### src/rtl/sigmoid_share_arb.sv
// sigmoid_share_arb: round-robin share of one combinational Q4.12 sigmoid unit between N_REQ requesters
module sigmoid_share_arb #(
  parameter int N_REQ       = 4,
  parameter int DATA_W      = 16,
  parameter int EVAL_CYCLES = 1,
  parameter int ID_W        = $clog2(N_REQ)
) (
  input  logic                    clk,
  input  logic                    rst,
  input  logic [N_REQ-1:0]        req_valid,
  input  logic [N_REQ*DATA_W-1:0] req_data,
  output logic [N_REQ-1:0]        req_ready,
  output logic [DATA_W-1:0]       sig_x,
  input  logic [DATA_W-1:0]       sig_y,
  output logic                    rsp_valid,
  output logic [ID_W-1:0]         rsp_id,
  output logic [DATA_W-1:0]       rsp_data,
  input  logic                    rsp_ready,
  output logic                    busy
);
  typedef enum logic [1:0] {IDLE, EVAL, RESP} state_t;
  state_t            state_q, state_d;
  logic [ID_W-1:0]   last_q, last_d, id_q, id_d, gnt_id, idx;
  logic [3:0]        cnt_q, cnt_d;
  logic [DATA_W-1:0] x_q, x_d, y_q, y_d;
  logic              found;
  // first valid requester strictly after the last grant, wrapping
  always_comb begin
    found  = 1'b0;
    gnt_id = '0;
    idx    = '0;
    for (int i = 1; i <= N_REQ; i++) begin
      idx = ID_W'((int'(last_q) + i) % N_REQ);
      if (!found && req_valid[idx]) begin
        found  = 1'b1;
        gnt_id = idx;
      end
    end
  end
  always_comb begin
    state_d   = state_q;
    last_d    = last_q;
    id_d      = id_q;
    cnt_d     = cnt_q;
    x_d       = x_q;
    y_d       = y_q;
    req_ready = '0;
    case (state_q)
      IDLE: if (found) begin
        req_ready[gnt_id] = 1'b1;
        x_d     = req_data[gnt_id*DATA_W +: DATA_W];
        id_d    = gnt_id;
        last_d  = gnt_id;
        cnt_d   = 4'(EVAL_CYCLES - 1);
        state_d = EVAL;
      end
      EVAL: if (cnt_q == '0) begin
        y_d     = sig_y;
        state_d = RESP;
      end else cnt_d = cnt_q - 4'd1;
      RESP:    state_d = rsp_ready ? IDLE : RESP;
      default: state_d = IDLE;
    endcase
  end
  always_ff @(posedge clk or posedge rst)
    if (rst) begin
      state_q <= IDLE;
      last_q  <= ID_W'(N_REQ - 1);
      id_q    <= '0;
      cnt_q   <= '0;
      x_q     <= '0;
      y_q     <= '0;
    end else begin
      state_q <= state_d;
      last_q  <= last_d;
      id_q    <= id_d;
      cnt_q   <= cnt_d;
      x_q     <= x_d;
      y_q     <= y_d;
    end
  assign sig_x     = x_q;
  assign rsp_data  = y_q;
  assign rsp_id    = id_q;
  assign rsp_valid = state_q == RESP;
  assign busy      = state_q != IDLE;
endmodule

### config.mk
export PLATFORM = ihp-sg13g2
export DESIGN_NAME = sigmoid_share_arb
export DESIGN_NICKNAME = d
export VERILOG_FILES = /design/src/rtl/sigmoid_share_arb.sv
export SDC_FILE = /design/constraint.sdc
export NUM_CORES = 1
export LEC_CHECK = 0
export BUFFER_PORTS_ARGS = -buffer_cell sg13g2_buf_2
export CORE_MARGIN = 18
export CORE_UTILIZATION = 51
export CTS_BUF_LIST = sg13g2_buf_2 sg13g2_buf_4 sg13g2_buf_8
export CTS_CLUSTER_DIAMETER = 30
export DETAILED_ROUTE_END_ITERATION = 16
export GPL_TIMING_DRIVEN = 0
export HOLD_SLACK_MARGIN = 0.03
export PLACE_DENSITY_LB_ADDON = 0.05
export SYNTH_ARGS = -nofsm -noshare
export SYNTH_HDL_FRONTEND = slang
export SYNTH_SLANG_ARGS = --single-unit
### constraint.sdc
create_clock -name clk -period 1.4 [get_ports clk]
set_input_delay 0.35 -clock clk [delete_from_list [all_inputs] [get_ports clk]]
set_output_delay 0.35 -clock clk [all_outputs]
set_load 0.05 [all_outputs]
==> results of run 1 <==
==> final cells by class <==
| cell class | instances | area (sq um) | share of cell area |
|---|---|---|---|
| sequential | 42 | 2060 | 0.303 |
| clock inverter | 6 | 32.7 | 0.00480 |
| timing repair buffer | 174 | 1690 | 0.248 |
| buffer | 17 | 294 | 0.0432 |
| multi-input combinational | 221 | 2380 | 0.349 |
| clock buffer | 9 | 131 | 0.0192 |
| inverter | 39 | 225 | 0.0330 |
==> registers in the layout, indices dropped and copies added (netlist names) <==
name,count
cnt_q,4
last_q,2
rsp_data,16
rsp_id,2
sig_x,16
state_q,2
==> worst register-to-register path: stages (launching register included) <==
cell	delay, ns
dfrbpq_2	0.22
nand2_1	0.06
o21ai_1	0.05
a221oi_1	0.23
buf_8	0.13
buf_8	0.09
buf_16	0.08
buf_8	0.08
mux2_1	0.16
o21ai_1	0.09
==> layer usage <==
metal   vias to the layer above  track usage  wire [um]
Metal1                     1486            -          -
Metal2                     1170        0.263       7000
Metal3                       68        0.145       5310
Metal4                        0     0.000790        386
Metal5                        -            0          0
==> logic make-up after synthesis <==
kind of cell	after synthesis	share of synthesized area
AO/OA/AOI/OAI	84	0.172
flip-flops	42	0.419
buffers and inverters	59	0.106
AND/OR/NAND/NOR	105	0.182
multiplexers	32	0.121
==> cell usage in the layout (no fill, tap or decap) <==
master and instances:
a21o_1 10, nand3b_1 1, nand2b_1 17, buf_1 39
nor2_1 19, nand3_1 6, nor2b_2 1, a21oi_2 5
nand2_1 19, a221oi_1 7, nor3_1 13, mux2_1 24
inv_1 44, mux2_2 8, inv_8 1, buf_2 129
or3_1 1, and2_1 13, a21oi_1 8, nor3_2 2
dfrbpq_2 2, dfrbpq_1 40, nor2_2 4, buf_8 15
o21ai_1 54, buf_4 15, buf_16 2, nor2b_1 7
or2_1 2
==> power breakdown <==
group          switching (uW)  total [uW]  internal, uW
Clock                     285         534           249
Combinational            2140        3690          1540
Sequential                172        2540          2370
==> through the flow <==
stage	utilization	setup slack [ns]	instance area [sq um]
6_report	0.740	-0.0187	6810
3_5_place_dp	0.676	-0.824	6230
2_1_floorplan	-	-0.0279	4930
3_3_place_gp	0.657	-0.270	6050
5_1_grt	0.740	-0.0905	6810
4_1_cts	0.728	-0.0287	6700
==> path summary, 6_finish.rpt <==
kind	endpoint	slack (ns)	cells past startpoint
hold reg to reg	rsp_data[3]$_DFFE_PP0P_	0.32	1
min in group asynchronous	rsp_data[6]$_DFFE_PP0P_	0.50	3
hold / removal	rsp_data[12]$_DFFE_PP0P_	0.31	2
setup / recovery	req_ready[2]	-0.02	8
max in group asynchronous	rsp_data[3]$_DFFE_PP0P_	0.33	5
setup reg to reg	sig_x[1]$_DFFE_PP0P_	0.08	9
==> repair_timing <==
action                                  4_1_cts  5_1_grt
pin swaps                                     9        8
setup buffers                                14       12
endpoints found under the setup margin       21       17
endpoints found under the hold margin         0        0
hold buffers                                  0        0
resized for setup                            40        9
==> results.sh, run 1 <==
export IMPL_grt_pass1_vias=2913
export IMPL_ys_types=26
export IMPL_dr_pass1_iters=4
export IMPL_power_density_nw_per_um2=993
export IMPL_syn_area_per_cell_sq_um=15.2
export IMPL_yosysMostFrequentCell="o21ai_1"
export IMPL_yosysWarnings=1
export IMPL_crit_slowest_cell="nor3_2"
export IMPL_relSlewSlack=0.894
export IMPL_min_path_type="input pin to register"
export IMPL_cp_start_kind="input pin"
export IMPL_layout_min_cycle_time_ns=1.42
export IMPL_cts_tree="built"
export IMPL_min_delay_start="sig_y[12]"
export IMPL_core_sq_um=9210
export IMPL_syn_inst=322
export IMPL_synth_area_leader_cell="dfrbpq_1"
export IMPL_die_area_sq_um=18000
export IMPL_first_iter_violations=197
export IMPL_die_w_um=134
export IMPL_ant_nets=0
export IMPL_synth_common_cells="54 x o21ai_1, 42 x dfrbpq_1, 38 x inv_1"
export IMPL_synth_top_area_share=0.419
export IMPL_hold_slack_ns=0.311
export IMPL_critPathArrivalTime_ns=1.07
export IMPL_vias=2724
export IMPL_setup_slack_ns=-0.0187
export IMPL_numCtsBuffers=9
export IMPL_drt_wl_total_um=12700
export IMPL_crit_path_frequent_cell="buf_8"
export IMPL_drv_fanout=0
export IMPL_via_per_inst=5.36
export IMPL_post_place_cells=470
export IMPL_diodes=0
export IMPL_h_tree_depth=3
export IMPL_leakage_uw=0.201
export IMPL_path_buf_inv=5
export IMPL_yosysSeqAreaShare=0.419
export IMPL_grt_use_total=0.0985
export IMPL_crit_family="buffers and inverters"
export IMPL_clk_pin_slew_ns=0.05
export IMPL_die_y_um=134
export IMPL_place_gp_congestion=0.546
export IMPL_outcome="complete, but fails checks"
export IMPL_row_count=25
export IMPL_timing_rr_start="last_q[0]$_DFFE_PP1P_"
export IMPL_violations="negative setup slack"
export IMPL_peakVddDrop_v=0.00618
export IMPL_clock_root_buffer="buf_4"
export IMPL_dp_hpwl_um=9950
export IMPL_port_buffers=124
export IMPL_grt_max_degree=9
export IMPL_cpPeakStageDelay_ns=0.12
export IMPL_syn_num_nets=409
export IMPL_max_clock_path_buffers=2
export IMPL_antenna_found_initial=0
export IMPL_crit_chain="buf_16 > buf_8 > nor2_2 > buf_2 > buf_8 > o21ai_1 > nor3_2 > buf_8"
export IMPL_p_total_uw=6760
export IMPL_clk_latency_ns=0.23
export IMPL_fin_crit_sh=1.01
export IMPL_nWellTaps=0
export IMPL_ys_top_cells_by_area="dfrbpq_1 42%, o21ai_1 10%, mux2_1 8.9%"
export IMPL_setup_violations=2
export IMPL_drv_slew=0
export IMPL_fin_cells=508
export IMPL_drive_gt1_frac=0.362
export IMPL_fillCellCount=439
export IMPL_grt_overflow_total=0
export IMPL_required_ns=1.05
export IMPL_rsz0062_at_grt="true"
export IMPL_synth_seq_cells=42
export IMPL_crit_path_end_kind="output pin"
export IMPL_cts_sinks=42
export IMPL_netlist_area_sq_um=4910
export IMPL_fmax_mhz=705
export IMPL_fin_tns_setup_ns=-0.0310
export IMPL_hold_viol=0
export IMPL_cap_viol_max_count=0
export IMPL_crit_start="req_valid[1]"
export IMPL_synth_main_ff_cell="dfrbpq_1"
export IMPL_avgRoutedWirePerCell_um=25.0
export IMPL_areaGrowthSynthToFinish_pct=38.8
export IMPL_grt_pass1_wl_um=19500
export IMPL_worstSetupPathType="input pin to output pin"
export IMPL_crit_path_max_fanout=8
export IMPL_tightest_slew_ns=0.267
export IMPL_initial_utilization=0.533
export IMPL_pin_count=127
export IMPL_nNetsFinal=591
export IMPL_fin_skew_ns=0.0107
export IMPL_drc=0
(Power assumes the default switching activity.)
==> run 2, diff against run 1 <==
==> constraint.sdc (replaced) <==
create_clock -name clk -period 1.4 [get_ports clk]
set_input_delay 0.07 -clock clk [delete_from_list [all_inputs] [get_ports clk]]
set_output_delay 0.07 -clock clk [all_outputs]
set_load 0.05 [all_outputs]
==> run 2 against run 1 <==
The run now ends clean; via count grew 0.99%; sequential share of layout area increased by 0.18 points; hold slack worse by 0.26 ns; wire length shrank 0.60%; design area is 0.69% lower; combinational power down 5%; critical path depth grew 1; critical path type is now register to register; clock skew is essentially flat; highest routed layer unchanged; total power down 2.7%; flip-flop and latch count unchanged; die area did not move.
==> results.sh, run 2 (synthesis results as in run 1) <==
export IMPL_r2r_slack_ns=0.07
export IMPL_power_density_nw_per_um2=973
export IMPL_first_iter_violations=141
export IMPL_grt_overflow_total=0
export IMPL_grt_pass1_wl_um=18700
export IMPL_tightest_slew_ns=0.276
export IMPL_leakage_uw=0.200
export IMPL_swShare=0.385
export IMPL_clk_pin_slew_ns=0.05
export IMPL_port_buffers=124
export IMPL_dr_pass1_iters=4
export IMPL_clock_root_buffer="buf_4"
export IMPL_postPlaceCellArea_sq_um=6210
export IMPL_drc=0
export IMPL_crit_path_end_kind="register"
export IMPL_timing_rr_start="last_q[0]$_DFFE_PP1P_"
export IMPL_p_switching_uw=2540
export IMPL_initial_utilization=0.533
export IMPL_layout_commonest_cell="buf_2"
export IMPL_register_area_sq_um=2060
export IMPL_cpPeakStageDelay_ns=0.23
export IMPL_cap_viol_max_count=0
export IMPL_dp_hpwl_um=9990
export IMPL_crit_chain="nand2_1 > o21ai_1 > a221oi_1 > buf_8 > buf_16 > buf_16 > buf_8 > mux2_1 > o21ai_1"
export IMPL_grt_max_degree=9
export IMPL_cts_sinks=42
export IMPL_wl_metal3_um=5290
export IMPL_place_gp_congestion=0.544
export IMPL_drv_slew=0
export IMPL_layout_min_cycle_time_ns=1.33
export IMPL_multi_input_area_sq_um=2340
export IMPL_fin_skew_ns=0.0102
export IMPL_antenna_found_initial=0
export IMPL_required_ns=1.50
export IMPL_die_y_um=134
export IMPL_areaGrowthSynthToFinish_pct=37.8
export IMPL_die_w_um=134
export IMPL_fmax_mhz=755
export IMPL_drt_metal2_wl_um=7070
export IMPL_clk_latency_ns=0.23
export IMPL_grt_use_total=0.0940
export IMPL_row_count=25
export IMPL_wl_metal4_um=257
export IMPL_core_sq_um=9210
export IMPL_cts_tree="built"
export IMPL_worstSetupPathType="register to register"
export IMPL_pin_count=127
export IMPL_crit_path_max_fanout=8
export IMPL_die_area_sq_um=18000
export IMPL_p_comb_frac=0.533
export IMPL_vias=2751
export IMPL_power_frac_clock=0.081
export IMPL_h_tree_depth=3
export IMPL_reg2reg_depth=9
export IMPL_intPower_uw=4050
export IMPL_outcome="complete, no violations"
export IMPL_nWellTaps=0
export IMPL_peakVddDrop_v=0.00829
export IMPL_min_path_type="input pin to register"
export IMPL_drt_wl_total_um=12600
export IMPL_diodes=0
export IMPL_min_delay_start="sig_y[3]"
export IMPL_final_cell_mix="133 x buf_2, 54 x o21ai_1, 44 x inv_1, 41 x dfrbpq_1, 26 x buf_1"
export IMPL_relSlewSlack=0.890
export IMPL_drive_gt1_frac=0.337
export IMPL_via_per_inst=5.45
export IMPL_avgRoutedWirePerCell_um=25.0
export IMPL_fin_crit_sh=0.946
export IMPL_fin_cells=505
export IMPL_pwr_share_seq=0.386
export IMPL_max_clock_path_buffers=2
export IMPL_min_to="rsp_data[3]$_DFFE_PP0P_"
export IMPL_ant_nets=0
export IMPL_fillCellCount=460
export IMPL_r2r_end="sig_x[1]$_DFFE_PP0P_"
export IMPL_numCtsBuffers=9
export IMPL_hold_viol=0
export IMPL_critPathArrivalTime_ns=1.42
export IMPL_stdcell_area_sq_um=6760
export IMPL_crit_slowest_cell="a221oi_1"
export IMPL_setup_violations=0
export IMPL_p_total_uw=6580
export IMPL_nNetsFinal=588
export IMPL_grt_pass1_vias=2802
export IMPL_holdPathStages=2
export IMPL_drv_fanout=0
export IMPL_post_place_cells=470
export IMPL_rsz0062_at_grt="false"
export IMPL_cp_start_kind="register"
## run 2: worst max path at each step
| stage | startpoint | to | depth (start not counted) |
|---|---|---|---|
| after global routing | last_q[0]$_DFFE_PP1P_ | sig_x[6]$_DFFE_PP0P_ | 9 |
| after CTS | last_q[1]$_DFFE_PP1P_ | req_ready[2] | 8 |
| after global placement | rst | sig_x[8]$_DFFE_PP0P_ | 2 |
| final | last_q[0]$_DFFE_PP1P_ | sig_x[1]$_DFFE_PP0P_ | 9 |
| after floorplan | last_q[0]$_DFFE_PP1P_ | req_ready[3] | 4 |
| after detailed placement | req_valid[1] | sig_x[0]$_DFFE_PP0P_ | 10 |
## run 2: area by class of cell
| type | count | share of cell area |
|---|---|---|
| timing repair buffer | 168 | 0.248 |
| inverter | 39 | 0.0333 |
| clock buffer | 9 | 0.0193 |
| clock inverter | 6 | 0.00483 |
| sequential | 42 | 0.305 |
| multi-input combinational | 221 | 0.346 |
| buffer | 20 | 0.0437 |
## run 2: per-stage QoR
stage | setup TNS (ns) | setup slack, ns | utilization | hold slack [ns]
6_report | 0 | 0.0749 | 0.734 | 0.0523
4_1_cts | 0 | 0.00589 | 0.711 | 0.0302
5_1_grt | 0 | 0.00434 | 0.734 | 0.0329
2_1_floorplan | 0 | 0.235 | - | 0.198
3_3_place_gp | 0 | 0.000188 | 0.655 | 0.260
3_5_place_dp | -5.30 | -0.528 | 0.674 | 0.264
## run 2: per-layer routing
metal	share of wire	vias up	GRT usage
Metal5	0	-	0
Metal4	0.020	0	0
Metal3	0.42	44	0.140
Metal2	0.56	1236	0.249
Metal1	-	1471	-
## run 2: worst max-delay path, delay by kind of cell (launching register included)
kind	cells	cell delay (ns)
and+or+nand+nor	1	0.07
muxes	1	0.16
DFF	1	0.22
AOI/OAI and AO/OA	3	0.37
buffers and inverters	4	0.37
## run 2: power by group through the flow
stage | logic, uW | clock network [uW] | registers [uW]
2_1_floorplan | 1630 | 0 | 3310
3_3_place_gp | 3200 | 0 | 2550
3_5_place_dp | 3340 | 0 | 2560
4_1_cts | 3420 | 543 | 2550
5_1_grt | 3760 | 594 | 2590
6_report | 3510 | 534 | 2540
## run 2: what timing repair did
action / CTS / global route
pin swaps: 1 / 3
hold endpoints to repair: 8 / 8
setup buffers: 1 / 3
resized for setup: 10 / 9
hold buffers: 8 / 8
cloned: 0 / 0
setup endpoints to repair: 17 / 9
